[src/rtl/nco_lut_reader.sv]
// Quarter-wave sine LUT reader: folds a phase word into a quarter-table lookup and emits a
// signed sample through a 3-stage valid/ready pipeline that stalls as a whole.
module nco_lut_reader #(
  parameter int unsigned PHASE_W = 8,
  parameter int unsigned DATA_W  = 12
) (
  input  logic                     clk,
  input  logic                     rst_n,
  input  logic [PHASE_W-1:0]       address,
  input  logic                     in_valid,
  output logic                     in_ready,
  output logic signed [DATA_W-1:0] sample,
  output logic                     out_valid,
  input  logic                     out_ready
);

  localparam int unsigned IdxW = PHASE_W - 2;
  localparam int unsigned N    = 2 ** IdxW;
  localparam int unsigned RomW = DATA_W - 1;

  typedef logic [N-1:0][RomW-1:0] rom_t;

  // Table is built at elaboration; sampling at (k+0.5) keeps the fold symmetric.
  function automatic rom_t gen_rom();
    rom_t t;
    real  amp;
    real  ph;
    amp = real'((2 ** (DATA_W - 1)) - 1);
    for (int k = 0; k < int'(N); k++) begin
      ph   = (3.14159265358979323846 / 2.0) * (real'(k) + 0.5) / real'(N);
      t[k] = RomW'($rtoi(amp * $sin(ph) + 0.5));
    end
    return t;
  endfunction

  localparam rom_t Rom = gen_rom();

  logic              adv;
  logic [1:0]        quad;
  logic [IdxW-1:0]   idx_in;
  logic [DATA_W-1:0] mag;

  logic              v1_d, v1_q;
  logic [IdxW-1:0]   idx1_d, idx1_q;
  logic              neg1_d, neg1_q;
  logic              v2_d, v2_q;
  logic [RomW-1:0]   data2_d, data2_q;
  logic              neg2_d, neg2_q;
  logic              v3_d, v3_q;
  logic [DATA_W-1:0] sample3_d, sample3_q;

  always_comb begin
    adv    = !v3_q || out_ready;
    quad   = address[PHASE_W-1 -: 2];
    idx_in = address[IdxW-1:0];
    mag    = {1'b0, data2_q};

    v1_d      = v1_q;
    idx1_d    = idx1_q;
    neg1_d    = neg1_q;
    v2_d      = v2_q;
    data2_d   = data2_q;
    neg2_d    = neg2_q;
    v3_d      = v3_q;
    sample3_d = sample3_q;

    if (adv) begin
      v1_d      = in_valid;
      // Odd quadrants read the table backwards; N-1-i is the bitwise complement of i.
      idx1_d    = quad[0] ? ~idx_in : idx_in;
      neg1_d    = quad[1];
      v2_d      = v1_q;
      data2_d   = Rom[idx1_q];
      neg2_d    = neg1_q;
      v3_d      = v2_q;
      sample3_d = neg2_q ? -mag : mag;
    end
  end

  always_ff @(posedge clk or negedge rst_n) begin
    if (!rst_n) begin
      v1_q      <= 1'b0;
      idx1_q    <= '0;
      neg1_q    <= 1'b0;
      v2_q      <= 1'b0;
      data2_q   <= '0;
      neg2_q    <= 1'b0;
      v3_q      <= 1'b0;
      sample3_q <= '0;
    end else begin
      v1_q      <= v1_d;
      idx1_q    <= idx1_d;
      neg1_q    <= neg1_d;
      v2_q      <= v2_d;
      data2_q   <= data2_d;
      neg2_q    <= neg2_d;
      v3_q      <= v3_d;
      sample3_q <= sample3_d;
    end
  end

  assign in_ready  = adv;
  assign sample    = sample3_q;
  assign out_valid = v3_q;

endmodule

[config.mk]
export PLATFORM = asap7
export DESIGN_NAME = nco_lut_reader
export DESIGN_NICKNAME = d
export VERILOG_FILES = /design/src/rtl/nco_lut_reader.sv
export SDC_FILE = /design/constraint.sdc
export NUM_CORES = 1
export LEC_CHECK = 0
export ABC_AREA = 1
export BUFFER_PORTS_ARGS = -buffer_cell BUFx4_ASAP7_75t_R
export CAP_MARGIN = 30
export CORE_UTILIZATION = 61
export CORNER = WC
export DETAILED_ROUTE_END_ITERATION = 16
export MAX_ROUTING_LAYER = M5
export PLACE_DENSITY = 0.83
export SLEW_MARGIN = 15
export SYNTH_ARGS = -nofsm -noshare
export SYNTH_HDL_FRONTEND = slang
export SYNTH_SLANG_ARGS = --single-unit
[constraint.sdc]
# times in ps, capacitances in fF
create_clock -name clk -period 415 [get_ports clk]
set_input_delay 103.75 -clock clk [delete_from_list [all_inputs] [get_ports clk]]
set_output_delay 103.75 -clock clk [all_outputs]
set_load 5 [all_outputs]
[asap7_excerpts/config.mk]
# Some lines of asap7/config.mk
# A value set with ?= is a default, which the design's own settings replace.
export DONT_USE_CELLS          = *x1p*_ASAP7* *xp*_ASAP7*
export DONT_USE_CELLS          += SDF* ICG*
export IO_PLACER_H             ?= M4
export IO_PLACER_V             ?= M5
export PLACE_DENSITY ?= 0.60
export MIN_ROUTING_LAYER       ?= M2
export MIN_CLK_ROUTING_LAYER   ?= M4
export MAX_ROUTING_LAYER       ?= M7
[asap7_excerpts/tech.lef]
# Some lines of asap7/lef/asap7_tech_1x_201209.lef
LAYER M1
  TYPE ROUTING ;
  DIRECTION VERTICAL ;
  PITCH 0.036 ;
  WIDTH 0.018 ;
END M1
LAYER M2
  TYPE ROUTING ;
  DIRECTION HORIZONTAL ;
  WIDTH 0.018 ;
  PITCH 0.045 0.036 ;
END M2
LAYER M3
  TYPE ROUTING ;
  DIRECTION VERTICAL ;
  PITCH 0.036 ;
  WIDTH 0.018 ;
END M3
LAYER M4
  TYPE ROUTING ;
  DIRECTION HORIZONTAL ;
  PITCH 0.048 ;
  WIDTH 0.024 ;
END M4
LAYER M5
  TYPE ROUTING ;
  DIRECTION VERTICAL ;
  PITCH 0.048 ;
  WIDTH 0.024 ;
END M5
LAYER M6
  TYPE ROUTING ;
  DIRECTION HORIZONTAL ;
  PITCH 0.064 ;
  WIDTH 0.032 ;
END M6
LAYER M7
  TYPE ROUTING ;
  DIRECTION VERTICAL ;
  PITCH 0.064 ;
  WIDTH 0.032 ;
  TYPE ROUTING ;
  DIRECTION VERTICAL ;
END M7
# Some lines of asap7/lef/asap7sc7p5t_28_R_1x_220121a.lef
SITE asap7sc7p5t
  CLASS CORE ;
  SIZE 0.054 BY 0.270 ;
END asap7sc7p5t
[asap7_excerpts/setRC.tcl]
# Some lines of asap7/setRC.tcl
# Resistance in kohm and capacitance in fF, per um of wire. Final timing uses extracted values instead.
set_layer_rc -layer M2 -resistance 4.62311E-02 -capacitance 1.84542E-01
set_layer_rc -layer M3 -resistance 3.63251E-02 -capacitance 1.53955E-01
set_layer_rc -layer M4 -resistance 2.03083E-02 -capacitance 1.89434E-01
set_layer_rc -layer M5 -resistance 1.93005E-02 -capacitance 1.71593E-01
set_layer_rc -layer M6 -resistance 1.18619E-02 -capacitance 1.76146E-01
set_layer_rc -layer M7 -resistance 1.25311E-02 -capacitance 1.47030E-01
set_wire_rc -signal -resistance 3.23151E-02 -capacitance 1.73323E-01
set_wire_rc -clock -resistance 5.13971E-02 -capacitance 1.44549E-01
[asap7_excerpts/cells.lib]
/* Excerpt of the cell library that the flow read, with its values unchanged. It holds, for a
   selection of cell families, the type with the most instances after synthesis of run 1. Some cells
   of the worst setup path after synthesis of run 1 are included. Some of that path's arcs have
   their delay table, in full. All files have the units and conditions of the first. Other cells,
   attributes and tables are omitted. */
/* asap7/lib/NLDM/asap7sc7p5t_AO_RVT_SS_nldm_211120.lib.gz */
library (asap7sc7p5t_AO_RVT_SS_nldm_211120) {
  delay_model : table_lookup;
  capacitive_load_unit (1,ff);
  leakage_power_unit : "1pW";
  time_unit : "1ps";
  voltage_unit : "1V";
  nom_temperature : 100;
  nom_voltage : 0.63;
  operating_conditions (PVT_0P63V_100C) {
    process : 1;
    temperature : 100;
    voltage : 0.63;
  }
  cell (AOI21x1_ASAP7_75t_R) {
    area : 0.11664;
    leakage_power () {
      value : 1808.77;
    }
    pin (Y) {
      direction : output;
      function : "(!A1 * !B) + (!A2 * !B)";
    }
    pin (A1) {
      direction : input;
      capacitance : 1.02945;
    }
    pin (A2) {
      direction : input;
      capacitance : 0.885352;
    }
    pin (B) {
      direction : input;
      capacitance : 1.06635;
    }
  }
}
/* asap7/lib/NLDM/asap7sc7p5t_INVBUF_RVT_SS_nldm_220122.lib.gz */
library (asap7sc7p5t_INVBUF_RVT_SS_nldm_211120) {
  lu_table_template (delay_template_7x7_x1) {
    variable_1 : input_net_transition;
    variable_2 : total_output_net_capacitance;
  }
  cell (BUFx3_ASAP7_75t_R) {
    area : 0.08748;
    pin (Y) {
      direction : output;
      function : "A";
      timing () {
        related_pin : "A";
        timing_sense : positive_unate;
        timing_type : combinational;
        cell_rise (delay_template_7x7_x1) {
          index_1 ("5, 10, 20, 40, 80, 160, 320");
          index_2 ("1.44, 2.88, 5.76, 11.52, 23.04, 46.08, 92.16");
          values ( \
            "21.6123, 25.3873, 32.0785, 44.7256, 69.5331, 118.873, 217.384", \
            "23.3848, 27.1437, 33.8478, 46.5008, 71.3093, 120.657, 219.173", \
            "27.1431, 30.8771, 37.5719, 50.2205, 75.0318, 124.384, 222.905", \
            "33.8486, 37.6256, 44.2903, 56.9299, 81.7746, 131.14, 229.669", \
            "43.5504, 47.4832, 54.324, 67.0602, 91.8163, 141.166, 239.709", \
            "57.0291, 61.3566, 68.4197, 81.1013, 105.991, 155.123, 253.688", \
            "75.1665, 80.082, 87.7301, 100.672, 125.284, 174.562, 273.628" \
          );
        }
      }
    }
    pin (A) {
      direction : input;
      capacitance : 0.587707;
    }
  }
  cell (INVx1_ASAP7_75t_R) {
    area : 0.04374;
    leakage_power () {
      value : 707.158;
    }
    pin (Y) {
      direction : output;
      function : "!A";
    }
    pin (A) {
      direction : input;
      capacitance : 0.578766;
    }
  }
}
/* asap7/lib/NLDM/asap7sc7p5t_OA_RVT_SS_nldm_211120.lib.gz */
library (asap7sc7p5t_OA_RVT_SS_nldm_211120) {
  cell (OAI21x1_ASAP7_75t_R) {
    area : 0.11664;
    leakage_power () {
      value : 1909.21;
    }
    pin (Y) {
      direction : output;
      function : "(!A1 * !A2) + (!B)";
    }
    pin (A1) {
      direction : input;
      capacitance : 1.02824;
    }
    pin (A2) {
      direction : input;
      capacitance : 0.874367;
    }
    pin (B) {
      direction : input;
      capacitance : 1.16756;
    }
  }
}
/* asap7/lib/NLDM/asap7sc7p5t_SEQ_RVT_SS_nldm_220123.lib */
library (asap7sc7p5t_SEQ_RVT_SS_nldm_220123) {
  cell (DFFASRHQNx1_ASAP7_75t_R) {
    area : 0.37908;
    leakage_power () {
      value : 4004.39;
    }
    pin (QN) {
      direction : output;
      function : "IQN";
    }
    pin (CLK) {
      direction : input;
      capacitance : 0.433982;
    }
    pin (D) {
      direction : input;
      capacitance : 0.527811;
    }
    pin (RESETN) {
      direction : input;
      capacitance : 0.704025;
    }
    pin (SETN) {
      direction : input;
      capacitance : 1.02641;
    }
    ff (IQN,IQNN) {
      clear : "!SETN";
      clocked_on : "CLK";
      next_state : "!D";
      preset : "!RESETN";
    }
  }
}
/* asap7/lib/NLDM/asap7sc7p5t_SIMPLE_RVT_SS_nldm_211120.lib.gz */
library (asap7sc7p5t_SIMPLE_RVT_SS_nldm_211120) {
  lu_table_template (delay_template_7x7_x1) {
    variable_1 : input_net_transition;
    variable_2 : total_output_net_capacitance;
  }
  cell (NAND2x1_ASAP7_75t_R) {
    area : 0.08748;
    leakage_power () {
      value : 1019.9;
    }
    pin (Y) {
      direction : output;
      function : "(!A) + (!B)";
    }
    pin (A) {
      direction : input;
      capacitance : 0.924899;
    }
    pin (B) {
      direction : input;
      capacitance : 0.924444;
    }
  }
  cell (NOR2x1_ASAP7_75t_R) {
    area : 0.08748;
    pin (Y) {
      direction : output;
      function : "(!A * !B)";
      timing () {
        related_pin : "A";
        timing_sense : negative_unate;
        timing_type : combinational;
        cell_fall (delay_template_7x7_x1) {
          index_1 ("5, 10, 20, 40, 80, 160, 320");
          index_2 ("0.72, 1.44, 2.88, 5.76, 11.52, 23.04, 46.08");
          values ( \
            "12.0386, 15.6286, 22.8026, 36.8278, 64.767, 120.513, 231.886", \
            "13.7228, 17.4208, 24.5666, 38.6405, 66.4963, 122.243, 233.643", \
            "17.4058, 21.118, 28.2535, 42.3532, 70.3399, 125.952, 237.205", \
            "23.6587, 28.3449, 35.9602, 49.8647, 77.89, 133.478, 244.721", \
            "32.5823, 38.8807, 49.1963, 65.5221, 93.3472, 148.663, 259.699", \
            "45.3184, 54.0087, 68.5181, 90.6727, 124.382, 180.645, 290.304", \
            "63.9678, 75.7201, 95.4401, 126.185, 173.026, 242.659, 353.637" \
          );
        }
      }
    }
    pin (A) {
      direction : input;
      capacitance : 0.940205;
    }
    pin (B) {
      direction : input;
      capacitance : 0.955654;
    }
  }
}
======== Cells and area after synthesis of run 1, for the excerpt's cell types ========
instances and area
  cell                           count  total area (um^2)
  NAND2x1                        53     4.636
  AOI21x1                        48     5.599
  OAI21x1                        38     4.432
  DFFASRHQNx1                    34     12.889
  INVx1                          34     1.487
  NOR2x1                         26     2.274
  BUFx3                          7      0.612
  types not in the excerpt (24)  117    12.218
  all cells                      357    44.148

======== Slew, load and delay along the worst setup path after synthesis of run 1 ========
Ideal clock, no wire load.
start of the path
  path type ............................... register -> output
  clock arrival at the launching flip-flop .. 0.0 ps
arc by arc
  cell         timing arc  transitions   slew at the input (ps)  load capacitance (fF)  cell delay (ps)
  DFFASRHQNx1  CLK -> QN   rise -> rise  0.0                     3.14                   97.2
  NOR2x1       A -> Y      rise -> fall  65.7                    1.53                   35.7
  INVx1        A -> Y      fall -> rise  35.4                    6.74                   59.8
  BUFx3        A -> Y      rise -> rise  100.1                   13.79                  75.5
at the end point
  arrival ................................. 268.2 ps
  data required time ...................... 311.2 ps
  slack ................................... 43.1 ps

==> results of run 1 <==
## cell families (layout without fill, tap and decap cells)
family	count (synthesis)	in the layout	share of synthesized area, %
AND/OR/NAND/NOR	123	123	25.8
AO/OA/AOI/OAI	122	122	30.7
buffers and inverters	66	110	10.3
flip-flops	34	34	29.2
XOR/XNOR	11	11	4.00
other	1	34	0.0991
## path summary, 6_finish.rpt
kind / from / end / slack [ps] / cells after the start
worst max-delay path: idx1_q[1] / data2_q[3] / 8 / 7
worst min-delay path: rst_n / sample[3] / 37 / 1
worst max register to register: idx1_q[1] / data2_q[3] / 8 / 7
worst min register to register: v2_q / out_valid / 78 / 1
max in group asynchronous: rst_n / sample[0] / 332 / 1
min in group clk: address[7] / neg1_q / 60 / 2
## metal layers
layer / part of all wire, % / vias up
M2: 35 / 1777
M3: 56 / 157
M4: 7.5 / 16
M1: - / 1266
M5: 1.4 / 0
M6: 0 / 0
M7: 0 / -
## repair_timing
| action | 4_1_cts | 5_1_grt |
|---|---|---|
| setup buffers | 0 | 10 |
| gates resized for setup | 0 | 1 |
| setup endpoints to repair | 0 | 7 |
| hold buffers | 0 | 0 |
## cell type report
class | instances | area [um^2] | area share, %
clock buffers | 6 | 0.539 | 1.06
clock inverters | 1 | 0.0729 | 0.143
inverters | 42 | 2.00 | 3.92
multi-input cells | 256 | 26.7 | 52.3
flip-flops and latches | 34 | 12.9 | 25.3
well taps | 62 | 1.81 | 3.55
tie cells | 34 | 1.49 | 2.92
repair buffers | 61 | 5.50 | 10.8
## placed cells by master, fill, tap and decap left out
cell	synthesis	routed
AOI22x1	1	1
INVx1	34	33
BUFx6f	3	3
AO21x1	27	27
OAI21x1	38	38
OA21x2	5	5
BUFx2	9	33
INVx3	1	3
XNOR2x2	2	2
OAI22x1	1	1
DFFASRHQNx1	34	34
BUFx3	7	4
OR3x1	7	7
NAND2x2	1	1
AOI221x1	1	1
NOR2x1	26	26
NAND2x1	53	53
BUFx4	1	25
OA22x2	1	1
AND2x2	23	23
AND3x1	4	4
XOR2x2	9	9
TIEHIx1	1	34
NOR2x2	2	2
BUFx5	0	1
AOI21x1	48	48
NAND3x1	4	4
NOR3x1	2	2
INVx2	7	7
BUFx8	0	1
OR2x2	1	1
## registers in the layout, summed over array words and instances, names as in the netlist
| name | cells |
|---|---|
| data2_q | 11 |
| neg1_q | 1 |
| idx1_q | 6 |
| v1_q | 1 |
| sample | 12 |
| neg2_q | 1 |
| out_valid | 1 |
| v2_q | 1 |
## worst reg2reg max path, stage delays in order, from the launching register on
cell	delay (ps)
DFFASRHQNx1	141
BUFx6f	52
XNOR2x2	72
AOI21x1	32
INVx1	22
AOI21x1	23
NAND2x1	20
AOI21x1	19
## power by group through the flow
stage | registers, uW | clock network, uW | logic, uW
after global placement | 155 | 0 | 406
after global routing | 156 | 45.9 | 440
after detailed placement | 156 | 0 | 410
after floorplan | 150 | 0 | 353
final | 153 | 42.6 | 420
after CTS | 154 | 43.5 | 411
## metrics by stage
step | setup TNS, ps | util (%) | cell area [um^2] | hold WS, ps | std cells
after floorplan | 0 | - | 45.6 | 75.5 | 390
after global placement | 0 | 69.9 | 49.6 | 78.8 | 479
after detailed placement | 0 | 69.9 | 49.6 | 79.3 | 479
after CTS | 0 | 70.8 | 50.2 | 39.5 | 486
after global routing | -6.33 | 71.8 | 51.0 | 36.4 | 496
final | 0 | 71.8 | 51.0 | 37.0 | 496
==> results.toml, run 1 <==
[sta]
max_freq_ghz = 2.46
final.period_utilization_pct = 98.1
clock_skew_ps = 6.90
worst_pin_slew_ps = 137
rsz0062_at_grt = "true"
hold_viol = 0
maxSlewHeadroom_pct = 57.2
finalWorstSetupSlack_ps = 7.80
final_max_slew_viol_count = 0
setup_viol = 0
fin_crit_ps = 407

[critical_path]
start_kind = "flip-flop"
end_kind = "flip-flop"
path_buf_inv = 2
path_class = "reg2reg"
slowest_delay_ps = 141
worstPathRequired_ps = 466
timing.critical_path.mode_cell = "AOI21x1"
arrival_ps = 458
slowest_stage = "DFFASRHQNx1"
crit_path_cell_trace = "BUFx6f > XNOR2x2 > AOI21x1 > INVx1 > AOI21x1 > NAND2x1 > AOI21x1"
crit_family = "flip-flops"
critPathMaxFanout = 7

[clock_tree]
tritoncts = "done"
clk_pin_slew_ps = 51
clk_path_buf_depth = 2
cts-root-buf = "BUFx2"
cts_made_buffers = 5
clock_latency_ps = 78
cts_max_level = 2
clock-sinks = 34

[finish]
final_nets = 446
drive_gt1_share_pct = 27.9
diodes = 0
syn_to_final_growth_pct = 15.5
fill_cells = 402

[floorplan]
die_x_um = 10.5
initial_utilization_pct = 62.2
die_area_um2 = 110
io_pins = 26
die_h_um = 10.5
core-area_um2 = 71.0
row_count = 31

[global_route]
grt_pass1_wl_mm = 1.41
grt_max_degree = 35
grt-busiest-layer = "M3"
m3_usage_pct = 22.6
grt_use_m2_pct = 21.3
m4_usage_pct = 1.95
track_usage_pct = 12.9
grt_pass1_vias = 3044
grt_overflow = 0

[synth]
seq_area_frac_synth_pct = 29.2
netlist_instances = 357
postSynthAreaPerCell_um2 = 0.124
yosysWarningCount = 1
yosys_register_bits = 34
synthMostInstantiatedCell = "NAND2x1"
syn_area_um2 = 44.1
synth_top_cell_area_share_pct = 29.2
async_reset_ff_share_pct = 100
synth.distinct_cells = 31
yosys.area.top_type = "DFFASRHQNx1"
synthFlopType = "DFFASRHQNx1"
synth_top_cells_by_count = "NAND2x1 (53), AOI21x1 (48), OAI21x1 (38)"
synthTopCellsByArea = "DFFASRHQNx1 (29%), AOI21x1 (13%), NAND2x1 (11%)"

[detailed_routing]
ant_nets = 0
dr_wl_m3_um = 476
wl_m4_um = 64
wl_per_cell_um = 1.71
num_vias = 3216
drt_iter0_drc = 79
wirelength_m2_um = 294
drtPass1Iterations = 3
totalWireLength_um = 848
routed_via_density = 6.48
drc = 0

[power_and_ir_drop]
power.density_nw_per_um2 = 12100
finalPower_uw = 615
p_int_uw = 315
p_leak_uw = 0.460
ir_drop_mv = 3.06
p_comb_share_pct = 68.3
clkPwrFrac_pct = 6.9
p_sw_share_pct = 48.7
power_frac_seq_pct = 24.8
p_sw_uw = 300

[job]
maxCapViolations = 0

[place]
pre_cts_ws_ps = 10.3
place_congestion = 0.570
hpwl_um = 646
port-buffer-count = 25

[status]
status = "complete, no violations"

[hold_path]
hp-class = "in2async"
Note: power is estimated with default switching activity, not from simulation.
==> run 2: changes to the inputs <==
ABC_AREA = unset   (was 1)
CORE_UTILIZATION = 60   (was 61)
PLACE_DENSITY = 0.82   (was 0.83)
==> run 2 against run 1 <==
Effect of this change: fmax grew 1.1%; first-iteration DRC count is 25% higher; via count fell by 11%; critical path depth decreased by 1; highest routed layer unchanged; critical path type unchanged; synthesized cell count decreased by 14%; cell area is 9.3% lower; cell count fell by 13%; power down 16%; worst setup slack improved by 4.4 ps; sequential cell count unchanged.
==> results.toml, run 2 <==
[finish]
syn_to_final_growth_pct = 14.8
instances_no_fill = 433
final_nets = 384
diodes = 0
final_cell_mix = "AO21x1 (43), DFFASRHQNx1 (34), TIEHIx1 (34), AND2x2 (26), BUFx2 (26)"
largest_reg_flops = 12
drive_gt1_share_pct = 39.7
layout_commonest_cell = "AO21x1"
fin_util_pct = 70.0

[critical_path]
rr_worst_depth = 6
critPathMaxFanout = 23
r2r_slack_ps = 12
worstPathRequired_ps = 488
worstReg2RegStart = "idx1_q[2]"
end_kind = "flip-flop"
start_kind = "flip-flop"
path_class = "reg2reg"
arrival_ps = 476
worstReg2RegEnd = "data2_q[1]"

[synth]
synth_top_cell_area_share_pct = 32.0
syn_area_um2 = 40.3
synthFlopType = "DFFASRHQNx1"
synth_top_cells_by_count = "AO21x1 (43), DFFASRHQNx1 (34), AND2x2 (26)"
yosys.area.top_type = "DFFASRHQNx1"
synthMostInstantiatedCell = "AO21x1"
seq_area_frac_synth_pct = 32.0
yosys_register_bits = 34
yosysWarningCount = 1
postSynthAreaPerCell_um2 = 0.131
synth.distinct_cells = 42
async_reset_ff_share_pct = 100
synthTopCellsByArea = "DFFASRHQNx1 (32%), AO21x1 (9.3%), AND2x2 (5.6%)"
netlist_instances = 308

[sta]
clock_skew_ps = 7.13
max_freq_ghz = 2.48
final_max_slew_viol_count = 0
finalWorstSetupSlack_ps = 12.2
maxSlewHeadroom_pct = 48.4
rsz0062_at_grt = "false"
hold_viol = 0
final.period_utilization_pct = 97.1
fin_crit_ps = 403
fin_setup_tns_ps = 0
worst_pin_slew_ps = 165
setup_viol = 0

[global_route]
grt_use_m2_pct = 19.4
m4_usage_pct = 2.42
m3_usage_pct = 20.4
grt_pass1_vias = 2706
grt_pass1_wl_mm = 1.23
track_usage_pct = 12.1
grt_max_degree = 35
grt_overflow = 0
grt-busiest-layer = "M3"

[job]
maxCapViolations = 0

[clock_tree]
cts_max_level = 2
clk_path_buf_depth = 2
tritoncts = "done"
clock_latency_ps = 77
clock-sinks = 34
cts_made_buffers = 5
cts-root-buf = "BUFx2"
clk_pin_slew_ps = 49

[detailed_routing]
totalWireLength_um = 741
routed_via_density = 6.61
drt_iter0_drc = 99
drtPass1Iterations = 4
drc = 0
num_vias = 2864
wl_per_cell_um = 1.71
ant_nets = 0

[place]
hpwl_um = 537
place_congestion = 0.560
port-buffer-count = 25
pre_cts_ws_ps = 18.2
place_inst = 420

[floorplan]
die_area_um2 = 104
io_pins = 26
core-area_um2 = 66.0
die_h_um = 10.2
row_count = 30
initial_utilization_pct = 61.0
die_x_um = 10.2

[power_and_ir_drop]
ir_drop_mv = 2.68
p_leak_uw = 0.432
power.density_nw_per_um2 = 11200

[hold_path]
hp-class = "in2async"

[status]
status = "complete, no violations"
==> run 2: cell types whose count changed in the layout (fill, tap and decap cells not counted), moves of 5 or more <==
cell	previous run	this run
NAND2x1	53	19
OA211x2	0	13
OA21x2	5	16
NOR2x1	26	16
OR3x1	7	12
AND3x1	4	10
INVx1	33	23
AO32x1	0	6
OAI21x1	38	6
AO21x1	27	43
BUFx2	33	26
AOI21x1	48	3
==> run 2: logic make-up after synthesis <==
family / count (synthesis) / share of synthesized area, %
xor+xnor: 17 / 6.84
simple gates: 99 / 22.9
fa+ha+maj: 1 / 0.326
flops: 34 / 32.0
other cells: 1 / 0.109
buf+inv: 54 / 10.4
compound gates: 102 / 27.5
==> run 2: per-layer routing <==
metal / part of all wire, % / routed length [um]
M7: 0 / 0
M3: 53 / 396
M2: 35 / 261
M4: 8.8 / 65
M5: 2.3 / 17
M6: 0 / 0
==> run 2: power by group <==
| part | switching (uW) | internal (uW) | total, uW |
|---|---|---|---|
| combinational | 158 | 164 | 322 |
| sequential | 23.2 | 121 | 145 |
| clock | 25.0 | 25.6 | 50.7 |
==> run 2: final cells by class <==
cell class | count | area [um^2]
multi-input cells | 219 | 23.2
clock buffers | 8 | 0.816
flip-flops and latches | 34 | 12.9
inverters | 27 | 1.25
well taps | 60 | 1.75
repair buffers | 51 | 4.87
fillers | 366 | 19.8
tie cells | 34 | 1.49
==> run 2: worst max-delay path by stage <==
stage / start / end / slack (ps) / cells past startpoint
after detailed placement: idx1_q[2] / data2_q[2] / 18 / 6
after CTS: out_valid / in_ready / 7 / 3
final: idx1_q[2] / data2_q[1] / 12 / 6
after floorplan: idx1_q[2] / data2_q[2] / 45 / 6
after global routing: idx1_q[4] / data2_q[3] / 4 / 7
after global placement: out_ready / data2_q[4] / 23 / 5
==> run 2: metrics by stage <==
step	hold WS [ps]	instance area, um^2	power [uW]
finish	37.4	46.2	518
global route	37.4	46.2	537
CTS	40.1	45.9	515
detailed placement	80.9	45.1	465
global placement	78.7	45.1	461
floorplan	75.5	41.7	416
==> run 2: critical path: stages, from the launching register on <==
cell         delay (ps)
DFFASRHQNx1         114
BUFx6f               55
NOR2x1               41
INVx1                25
OA33x2               63
OA211x2              55
OR3x1                42
==> run 2: timing repair <==
action	CTS	global route
hold buffers	0	0
cloned	0	1
pin swaps	1	1
setup buffers	1	4
resized for setup	0	1
endpoints found under the setup margin	1	2
